File: config.mk
export PLATFORM = ihp-sg13g2
export DESIGN_NAME = ysyx_22040386_mdu_seq
export DESIGN_NICKNAME = d
export VERILOG_FILES = /design/src/rtl/ysyx_22040386_mdu_pkg.sv /design/src/rtl/ysyx_22040386_mdu_iter.sv /design/src/rtl/ysyx_22040386_mdu_seq.sv
export SDC_FILE = /design/constraint.sdc
export NUM_CORES = 2
export LEC_CHECK = 0
export BUFFER_PORTS_ARGS = -buffer_cell sg13g2_buf_2
export CAP_MARGIN = 20
export CORE_UTILIZATION = 55
export DETAILED_ROUTE_END_ITERATION = 6
export GPL_ROUTABILITY_DRIVEN = 0
export PLACE_DENSITY_LB_ADDON = 0.08
export SLEW_MARGIN = 20
export SYNTH_ARGS = -nofsm -noshare
export SYNTH_HDL_FRONTEND = slang
export SYNTH_SLANG_ARGS = --single-unit
File: constraint.sdc
create_clock -name clk -period 4.1 [get_ports clk]
set_input_delay 0.205 -clock clk [delete_from_list [all_inputs] [get_ports clk]]
set_output_delay 0.205 -clock clk [all_outputs]
set_load 0.02 [all_outputs]
File: src/rtl/ysyx_22040386_mdu_pkg.sv
// Shared definitions for the RV64M multiply/divide sequencer: funct3 codes,
// FSM state encoding and default widths.
package ysyx_22040386_mdu_pkg;

  localparam int unsigned MDU_XLEN  = 64;
  localparam int unsigned MDU_CNT_W = 7;

  localparam logic [2:0] MDU_MUL    = 3'b000;
  localparam logic [2:0] MDU_MULH   = 3'b001;
  localparam logic [2:0] MDU_MULHSU = 3'b010;
  localparam logic [2:0] MDU_MULHU  = 3'b011;
  localparam logic [2:0] MDU_DIV    = 3'b100;
  localparam logic [2:0] MDU_DIVU   = 3'b101;
  localparam logic [2:0] MDU_REM    = 3'b110;
  localparam logic [2:0] MDU_REMU   = 3'b111;

  localparam logic [1:0] S_IDLE = 2'd0;
  localparam logic [1:0] S_CALC = 2'd1;
  localparam logic [1:0] S_DONE = 2'd2;

  // rs1 is treated as signed for mul, mulh, mulhsu, div, rem
  function automatic logic op_a_signed(input logic [2:0] op);
    return (op == MDU_MUL) || (op == MDU_MULH) || (op == MDU_MULHSU) ||
           (op == MDU_DIV) || (op == MDU_REM);
  endfunction

  // rs2 is treated as signed for mul, mulh, div, rem
  function automatic logic op_b_signed(input logic [2:0] op);
    return (op == MDU_MUL) || (op == MDU_MULH) ||
           (op == MDU_DIV) || (op == MDU_REM);
  endfunction

endpackage

File: src/rtl/ysyx_22040386_mdu_iter.sv
// One radix-2 step on the {hi, lo} accumulator: shift-add for multiply,
// restoring shift-subtract for divide (hi = partial remainder, lo = quotient).
module ysyx_22040386_mdu_iter
  import ysyx_22040386_mdu_pkg::*;
#(
  parameter int unsigned XLEN = MDU_XLEN
) (
  input  logic                i_is_div,
  input  logic [2*XLEN-1:0]   i_acc,
  input  logic [XLEN-1:0]     i_opnd,
  output logic [2*XLEN-1:0]   o_acc_c
);

  logic [XLEN:0] w_sum;
  logic [XLEN:0] w_rem_sh;
  logic [XLEN:0] w_trial;

  // Multiply adds the multiplicand on lo[0] then shifts right; divide shifts
  // left and keeps the trial difference when it does not borrow.
  always_comb begin
    w_sum    = {1'b0, i_acc[2*XLEN-1:XLEN]} + (i_acc[0] ? {1'b0, i_opnd} : '0);
    w_rem_sh = i_acc[2*XLEN-1:XLEN-1];
    w_trial  = w_rem_sh - {1'b0, i_opnd};
    if (!i_is_div) begin
      o_acc_c = {w_sum, i_acc[XLEN-1:1]};
    end else if (!w_trial[XLEN]) begin
      o_acc_c = {w_trial[XLEN-1:0], i_acc[XLEN-2:0], 1'b1};
    end else begin
      o_acc_c = {i_acc[2*XLEN-2:0], 1'b0};
    end
  end

endmodule

File: src/rtl/ysyx_22040386_mdu_seq.sv
// Multi-cycle RV64M mul/div/rem sequencer with valid/ready on both sides.
// Optional MDU_EARLY_OUT_EN: trivial multiplies (zero operand) and divides
// with |a| < |b| complete in one cycle instead of running all iterations.
module ysyx_22040386_mdu_seq
  import ysyx_22040386_mdu_pkg::*;
#(
  parameter int unsigned XLEN  = MDU_XLEN,
  parameter int unsigned CNT_W = MDU_CNT_W
) (
  input  logic            clk,
  input  logic            rst_n,
  input  logic            flush,
  input  logic            in_valid,
  output logic            in_ready,
  input  logic [2:0]      in_op,
  input  logic [XLEN-1:0] in_a,
  input  logic [XLEN-1:0] in_b,
  output logic            out_valid,
  input  logic            out_ready,
  output logic [XLEN-1:0] out_result,
  output logic            busy
);

  localparam logic [CNT_W-1:0] LAST_ITER = CNT_W'(XLEN - 1);
  localparam logic [XLEN-1:0]  SIGNED_MIN = {1'b1, {(XLEN-1){1'b0}}};

  logic [1:0]        r_state, w_state_nxt;
  logic [CNT_W-1:0]  r_cnt, w_cnt_nxt;
  logic [2*XLEN-1:0] r_acc, w_acc_nxt;
  logic [XLEN-1:0]   r_opnd, w_opnd_nxt;
  logic [2:0]        r_op, w_op_nxt;
  logic              r_neg_q, w_neg_q_nxt;
  logic              r_neg_r, w_neg_r_nxt;
  logic [XLEN-1:0]   r_result, w_result_nxt;
  logic              r_in_ready, w_in_ready_nxt;
  logic              r_out_valid, w_out_valid_nxt;
  logic              r_busy, w_busy_nxt;

  logic              w_sa, w_sb;
  logic [XLEN-1:0]   w_mag_a, w_mag_b;
  logic              w_div0, w_ovf, w_early, w_spec;
  logic [XLEN-1:0]   w_early_res, w_spec_res;
  logic [2*XLEN-1:0] w_step, w_prod_fix;
  logic [XLEN-1:0]   w_quo, w_rem, w_fix_res;

  ysyx_22040386_mdu_iter #(.XLEN(XLEN)) u_iter (
    .i_is_div (r_op[2]),
    .i_acc    (r_acc),
    .i_opnd   (r_opnd),
    .o_acc_c  (w_step)
  );

  // Request decode: operand magnitudes and single-cycle special cases
  always_comb begin
    w_sa    = op_a_signed(in_op) & in_a[XLEN-1];
    w_sb    = op_b_signed(in_op) & in_b[XLEN-1];
    w_mag_a = w_sa ? -in_a : in_a;
    w_mag_b = w_sb ? -in_b : in_b;
    w_div0  = in_op[2] && (in_b == '0);
    w_ovf   = ((in_op == MDU_DIV) || (in_op == MDU_REM)) &&
              (in_a == SIGNED_MIN) && (in_b == '1);
`ifdef MDU_EARLY_OUT_EN
    w_early     = (!in_op[2] && ((in_a == '0) || (in_b == '0))) ||
                  (in_op[2] && (w_mag_a < w_mag_b));
    w_early_res = (in_op[2] && in_op[1]) ? in_a : '0;
`else
    w_early     = 1'b0;
    w_early_res = '0;
`endif
    w_spec = w_div0 | w_ovf | w_early;
    if (w_div0) begin
      w_spec_res = in_op[1] ? in_a : '1;
    end else if (w_ovf) begin
      w_spec_res = in_op[1] ? '0 : in_a;
    end else begin
      w_spec_res = w_early_res;
    end
  end

  // Sign fix-up of the last iteration's accumulator into the final result
  always_comb begin
    w_prod_fix = r_neg_q ? -w_step : w_step;
    w_quo      = w_step[XLEN-1:0];
    w_rem      = w_step[2*XLEN-1:XLEN];
    case (r_op)
      MDU_MUL:                        w_fix_res = w_prod_fix[XLEN-1:0];
      MDU_MULH, MDU_MULHSU, MDU_MULHU: w_fix_res = w_prod_fix[2*XLEN-1:XLEN];
      MDU_DIV, MDU_DIVU:              w_fix_res = r_neg_q ? -w_quo : w_quo;
      default:                        w_fix_res = r_neg_r ? -w_rem : w_rem;
    endcase
  end

  // Next-state and next-output logic; flush overrides everything
  always_comb begin
    w_state_nxt  = r_state;
    w_cnt_nxt    = r_cnt;
    w_acc_nxt    = r_acc;
    w_opnd_nxt   = r_opnd;
    w_op_nxt     = r_op;
    w_neg_q_nxt  = r_neg_q;
    w_neg_r_nxt  = r_neg_r;
    w_result_nxt = r_result;
    case (r_state)
      S_IDLE: begin
        if (in_valid && !flush) begin
          w_op_nxt    = in_op;
          w_neg_q_nxt = w_sa ^ w_sb;
          w_neg_r_nxt = w_sa;
          if (w_spec) begin
            w_result_nxt = w_spec_res;
            w_state_nxt  = S_DONE;
          end else begin
            w_state_nxt = S_CALC;
            w_cnt_nxt   = '0;
            if (in_op[2]) begin
              w_acc_nxt  = {{XLEN{1'b0}}, w_mag_a};
              w_opnd_nxt = w_mag_b;
            end else begin
              w_acc_nxt  = {{XLEN{1'b0}}, w_mag_b};
              w_opnd_nxt = w_mag_a;
            end
          end
        end
      end
      S_CALC: begin
        w_acc_nxt = w_step;
        w_cnt_nxt = r_cnt + CNT_W'(1);
        if (r_cnt == LAST_ITER) begin
          w_result_nxt = w_fix_res;
          w_cnt_nxt    = '0;
          w_state_nxt  = S_DONE;
        end
      end
      S_DONE: begin
        if (out_ready) w_state_nxt = S_IDLE;
      end
      default: w_state_nxt = S_IDLE;
    endcase
    if (flush) begin
      w_state_nxt = S_IDLE;
      w_cnt_nxt   = '0;
    end
    w_in_ready_nxt  = (w_state_nxt == S_IDLE);
    w_out_valid_nxt = (w_state_nxt == S_DONE);
    w_busy_nxt      = (w_state_nxt != S_IDLE);
  end

  // State, datapath and registered handshake outputs
  always_ff @(posedge clk or negedge rst_n) begin
    if (!rst_n) begin
      r_state     <= S_IDLE;
      r_cnt       <= '0;
      r_acc       <= '0;
      r_opnd      <= '0;
      r_op        <= '0;
      r_neg_q     <= 1'b0;
      r_neg_r     <= 1'b0;
      r_result    <= '0;
      r_in_ready  <= 1'b1;
      r_out_valid <= 1'b0;
      r_busy      <= 1'b0;
    end else begin
      r_state     <= w_state_nxt;
      r_cnt       <= w_cnt_nxt;
      r_acc       <= w_acc_nxt;
      r_opnd      <= w_opnd_nxt;
      r_op        <= w_op_nxt;
      r_neg_q     <= w_neg_q_nxt;
      r_neg_r     <= w_neg_r_nxt;
      r_result    <= w_result_nxt;
      r_in_ready  <= w_in_ready_nxt;
      r_out_valid <= w_out_valid_nxt;
      r_busy      <= w_busy_nxt;
    end
  end

  assign in_ready   = r_in_ready;
  assign out_valid  = r_out_valid;
  assign out_result = r_result;
  assign busy       = r_busy;

endmodule

* Word-level counts from Yosys, hierarchy flattened
Index checks and enable logic that the tools add are counted.
** Word-level totals
- Memories :: 0
- Bits in latches :: 0
- Flip-flop bits (word level) :: 273
- Output and inout bits :: 67
- Word-level logic and storage cells :: 105
- Memory bits (read-only) :: 0
- Memory bits (writable) :: 0
** Operators by class
- Multiplexer cells :: 33
- Add/sub/neg operators :: 8
- Reduce and logical (&&, ||, !) cells :: 27
- Divide/modulo/power cells :: 0
- Shift operators :: 0
- $lt $le $gt $ge :: 0
- Equal/unequal tests :: 21
- $mul :: 0
- Bitwise operators :: 5
** Operators by type and width (count)
- 2-to-1 mux 64 bit :: 14
- 2-to-1 mux 128 bit :: 5
- negation 64 bit :: 4
- one-hot mux 128 bit (2 select lines) :: 1
- one-hot mux 64 bit (3 select lines) :: 1
- == test 64 bit, second input constant :: 2
- negation 128 bit :: 1
- one-hot mux 64 bit (2 select lines) :: 1
- adder 64 x 65 -> 65 bit :: 1
- subtractor 65 x 64 -> 65 bit :: 1
- zero test 64 bit :: 1
- 2-to-1 mux 7 bit :: 4
- one-hot mux 7 bit (2 select lines) :: 1
- == test 3 bit, second input constant :: 4
- 2-to-1 mux 2 bit :: 5
- == test 3 x 2 -> 1 bit, second input constant :: 3
- AND reduction 3 bit :: 3
- != test 2 bit, second input constant :: 4
- adder 7 x 1 -> 7 bit, second input constant :: 1
- == test 7 x 6 -> 1 bit, second input constant :: 1
- logical OR 1 bit :: 7
- == test 3 x 1 -> 1 bit, second input constant :: 2
- zero test 3 bit :: 2
- != test 3 bit, second input constant :: 2
- other kinds (16) :: 23

* Logic depth before layout (Yosys ltp)
- Depth after elaboration :: 11
- Gate-level depth with buffers :: 34
- Mapped depth without buffers :: 22

* Hierarchy
A second synthesis with hierarchy kept.
** Unflattened totals
- Cell total of the unflattened synthesis :: 5243
- Area, all modules :: 63249.6 µm²
** Modules (own cells, without submodules)
- ysyx_22040386_mdu_seq :: area each 40862.6 µm², instances 1, cells each 2961, seq. area each 13325.0 µm²
- ysyx_22040386_mdu_iter :: area each 22387.0 µm², instances 1, cells each 2282, seq. area each 0.0 µm²

* Worst setup path after synthesis
Ideal clock, no wire load.
- Path kind :: register to register
- Start point :: reg r_acc[85]
- End point :: reg r_result[62], in the netlist out_result[62]
- Library setup time :: 0.127 ns
- Path buffers :: 7
- Period minus slack after synthesis :: 3.706 ns
- Stages on the path, launching flop included :: 29
- Data required time :: 3.973 ns
- Path slack :: 0.394 ns
- Arrival :: 3.579 ns
- Path through :: dfrbpq_1 > buf_16 > xnor2_1 > and4_1 > nand4_1 > nor4_2 > nand4_1 > nand3_1 > nand3_1 > buf_4 > and2_2 > buf_8 > buf_16 > a221oi_1 > mux2_1 > a221oi_1 > nand4_1 > or4_1 > buf_4 > nor3_2 > and2_2 > buf_8 > and2_2 > buf_8 > nand4_1 > o21ai_1 > xnor2_1 > a221oi_1 > a21oi_2
** On the way
- Longest elaborated chain between the ends :: 8
** Ends and longest elaborated chain
- start, declared :: line ysyx_22040386_mdu_seq.sv:29 : logic [2*XLEN-1:0] r_acc, w_acc_nxt;
- start signal, assigned :: line ysyx_22040386_mdu_seq.sv:165 : r_acc <= w_acc_nxt;
- subtractor 65 x 64 -> 65 bit :: line ysyx_22040386_mdu_iter.sv:23 : w_trial = w_rem_sh - {1'b0, i_opnd};
- 2-to-1 mux 128 bit :: line ysyx_22040386_mdu_iter.sv:26 : end else if (!w_trial[XLEN]) begin
- 2-to-1 mux 128 bit (*) :: line ysyx_22040386_mdu_iter.sv:24 : if (!i_is_div) begin
- negation 128 bit, or another cell as far along :: line ysyx_22040386_mdu_seq.sv:82 : w_prod_fix = r_neg_q ? -w_step : w_step;
- 2-to-1 mux 128 bit, or another cell as far along :: line ysyx_22040386_mdu_seq.sv:82
- one-hot mux 64 bit (3 select lines) (*) :: line ysyx_22040386_mdu_seq.sv:85 : case (r_op)
- 2-to-1 mux 64 bit (*) :: line ysyx_22040386_mdu_seq.sv:128 : if (r_cnt == LAST_ITER) begin
- one-hot mux 64 bit (2 select lines) (*) :: line ysyx_22040386_mdu_seq.sv:103 : case (r_state)
- end signal, assigned :: line ysyx_22040386_mdu_seq.sv:170 : r_result <= w_result_nxt;
- end, declared :: line ysyx_22040386_mdu_seq.sv:34 : logic [XLEN-1:0] r_result, w_result_nxt;
Every way passes the cells marked *; elsewhere a longest branch is shown, timed or not. The select of a mux whose other input is x is not followed.
A chain may end at the register's enable or synchronous reset.

* Final worst setup path
- Start point :: reg r_opnd[4]
- End point :: reg r_result[35], in the netlist out_result[35]
** On the way
- Longest elaborated chain between the ends :: 8
** Ends and longest elaborated chain
- start, declared :: line ysyx_22040386_mdu_seq.sv:30 : logic [XLEN-1:0] r_opnd, w_opnd_nxt;
- start signal, assigned :: line ysyx_22040386_mdu_seq.sv:166 : r_opnd <= w_opnd_nxt;
- subtractor 65 x 64 -> 65 bit / 2-to-1 mux 64 bit (equally long branches) :: line ysyx_22040386_mdu_iter.sv:23, ysyx_22040386_mdu_iter.sv:21
- 2-to-1 mux 128 bit / adder 64 x 65 -> 65 bit (equally long branches) :: line ysyx_22040386_mdu_iter.sv:26, ysyx_22040386_mdu_iter.sv:21
- 2-to-1 mux 128 bit (*) :: line ysyx_22040386_mdu_iter.sv:24
- negation 128 bit, or another cell as far along :: line ysyx_22040386_mdu_seq.sv:82
- 2-to-1 mux 128 bit, or another cell as far along :: line ysyx_22040386_mdu_seq.sv:82
- one-hot mux 64 bit (3 select lines) (*) :: line ysyx_22040386_mdu_seq.sv:85
- 2-to-1 mux 64 bit (*) :: line ysyx_22040386_mdu_seq.sv:128
- one-hot mux 64 bit (2 select lines) (*) :: line ysyx_22040386_mdu_seq.sv:103
Marked as above.

==> flow_summary.toml <==
[status]
status = "complete, but fails checks"
violations = "negative setup slack"

[run]
drv_cap = 0

[sta]
min_period_ns = 4.408
clock_skew_ns = 0.01925
setup-violations-final = 24
layout_setup_ws_ns = -0.3082
fin_crit_sh_pct = 107.5
timing.fmax_ghz = 0.2268
hold_viol_final = 0
rsz0062_at_grt = "true"
fanout_violations = 0
fin_hold_ws_ns = 0.08240
relSlewSlack_pct = 74.80
setup_tns_ns = -2.129
drv_slew = 0
tightest_slew_ns = 0.6319

[setup_path]
crit_required_ns = 4.27
cp_common_cell = "buf_1"
startpoint = "r_opnd[4]"
slowest_delay_ns = 0.30
r2r_cells = 35
r2r_end = "out_result[35]"
crit_type = "reg -> reg"
reg2reg_slack_ns = -0.31
cp_slowest_cell = "a221oi_1"
arrival_ns = 4.58
r2r_start = "r_opnd[4]"
end_kind = "register"
cp_max_fo = 7
critPathLaunchType = "register"
setup.worst_path.end = "out_result[35]"

[synthesis]
ys_seq_area_share_pct = 20.34
synth_largest_area_cell = "dfrbpq_1"
ys_types = 41
synth_warnings = 1
syn_area_um2 = 65530
yosysTopAreaCellShare_pct = 20.34
synth.area.top_cells = "dfrbpq_1 (20%), o21ai_1 (9.0%), xnor2_1 (8.4%), nand2_1 (7.3%), a21oi_1 (5.8%)"
syn_inst = 5599
ys_seq_elements = 272
synth.net_count = 5735
syn_avg_cell_area_um2 = 11.70

[worst_hold_path]
hp-class = "in -> reg"
min_from = "flush"
worstHoldPathCells = 2

[detailed_routing]
postRouteAntennaNets = 0
vias_per_cell = 6.735
drcViolationCount = 0
wire_per_inst_um = 31.62
first_pass_iters = 7
vias = 42680
drtIter0Drc = 3415
drt_wl_total_um = 200400

[die]
row_count = 90
start_util_pct = 55.89
die_area_um2 = 144500
fp.coreArea_um2 = 117200
io_pins = 203
die_w_um = 380.2
die_h_um = 380.2
taps = 0

[finish]
finalNetCount = 6469
regArea_um2 = 13360
drive_above_1_share_pct = 9.705
syn_to_final_growth_pct = 11.72
final_cells = 6337
num_antenna_cells = 0
multiInputGateArea_um2 = 44260
fin_util_pct = 62.44
nFillCells = 6703
final_area_um2 = 73210

[placed_design]
post-place-cells = 6145
dpl_cell_area_um2 = 69160
port_buffers = 202
hpwl_um = 167600
place_worst_setup_slack_ns = -0.4248

[clock_tree]
cts_tree = "built"
cts_htree_levels = 3
cts_root_buf = "buf_16"
numCtsBuffers = 43
cts.sinks = 272
clock_path_buffers = 3
insertion_delay_ns = 0.29
cts.clk_slew.worst_paths_ns = 0.03

[global_route]
grt_usage_pct = 17.34
antenna_found_initial = 0
grt_pass1_vias = 41030
grt_start_max_net_pins = 9
grt-ovfl-total = 0
grt_pass1_wl_um = 291100

[power_and_ir_drop]
total_power_mw = 22.25
power_density_nw_per_um2 = 303.9
ir_worst_vdd_uv = 19860
p_leak_nw = 3090
==> cell usage in the layout (no fill, tap or decap), types with 29 or more instances in the layout <==
| cell type | netlist | final |
|---|---|---|
| buf_4 | 72 | 34 |
| a21o_1 | 84 | 84 |
| xor2_1 | 123 | 123 |
| nand3_1 | 160 | 160 |
| nor4_1 | 73 | 66 |
| nand3b_1 | 40 | 40 |
| a21oi_1 | 416 | 391 |
| a21oi_2 | 4 | 29 |
| or2_1 | 98 | 97 |
| or3_1 | 30 | 30 |
| xnor2_1 | 377 | 377 |
| buf_2 | 166 | 350 |
| nor2_1 | 451 | 442 |
| nand2_1 | 655 | 648 |
| a221oi_1 | 153 | 153 |
| buf_16 | 4 | 49 |
| and3_1 | 33 | 30 |
| nand4_1 | 72 | 72 |
| nand2b_1 | 168 | 157 |
| nor2b_1 | 119 | 115 |
| buf_8 | 31 | 36 |
| dfrbpq_1 | 272 | 252 |
| mux2_1 | 129 | 127 |
| nor3_1 | 112 | 103 |
| o21ai_1 | 649 | 649 |
| and2_1 | 68 | 67 |
| or4_1 | 32 | 32 |
| inv_1 | 212 | 207 |
| buf_1 | 511 | 1053 |
| a22oi_1 | 229 | 229 |
==> power by group <==
group | total [mW] | internal [mW] | switching [mW]
clock | 2.65 | 1.74 | 0.906
sequential | 5.02 | 4.46 | 0.558
combinational | 14.6 | 5.72 | 8.86
==> registers in the layout, summed over array words and instances (netlist names) <==
name        flops
r_acc         128
out_result     64
r_opnd         64
r_cnt           7
r_op            3
busy            1
in_ready        1
out_valid       1
r_neg_q         1
r_neg_r         1
r_state         1
==> logic make-up after synthesis <==
logic type | count (synthesis) | synth area share, %
DFF | 272 | 20.34
AOI/OAI and AO/OA | 1535 | 23.64
xor gates and xnor gates | 500 | 11.08
and+or+nand+nor | 2161 | 28.58
muxes | 130 | 3.603
buffers and inverters | 1001 | 12.76
==> cell type report <==
cell class	count	area share, %
flip-flops and latches	272	18.25
inverters	217	1.648
multi-input cells	4326	60.46
repair buffers	1473	16.61
clock buffers	49	3.036
==> how the worst min path moves through the flow <==
stage	end	slack, ns
finish	out_valid	0.08
global route	out_valid	0.008
CTS	out_valid	0.04
detailed placement	out_result[61]	0.28
global placement	r_cnt[6]	0.28
floorplan	r_cnt[6]	0.27
==> Yosys cell counts (all sizes together) <==
library cell	n
buf	784
nand2	657
o21ai	649
nor2	456
a21oi	420
xnor2	377
dfrbpq	272
a22oi	229
inv	217
nand2b	170
nand3	160
a221oi	153
mux2	130
xor2	123
nor2b	120
nor3	119
or2	98
a21o	84
nor4	83
nand4	72
and2	71
nand3b	40
and3	35
or4	32
or3	30
and4	18
==> critical path: cells and delay by family (launching register included) <==
family                    cells  cell delay (ns)
buffers and inverters        20             1.87
AOI/OAI and AO/OA             8             1.31
muxes                         2             0.25
and+or+nand+nor               4             0.52
DFF                           1             0.22
xor gates and xnor gates      1             0.12
==> timing repair <==
action,CTS,global route
endpoints found under the setup margin,48,63
hold buffers,0,0
setup buffers,55,100
pin swaps,41,129
resized for setup,44,128
==> metal layers <==
metal / track usage [%] / vias to the layer above / wire length, um
Metal1: - / 20700 / -
Metal2: 37.44 / 19920 / 84930
Metal3: 31.08 / 2011 / 98450
Metal4: 1.235 / 51 / 16440
Metal5: 0.1092 / - / 567
Power figures use the tool's default switching activity.
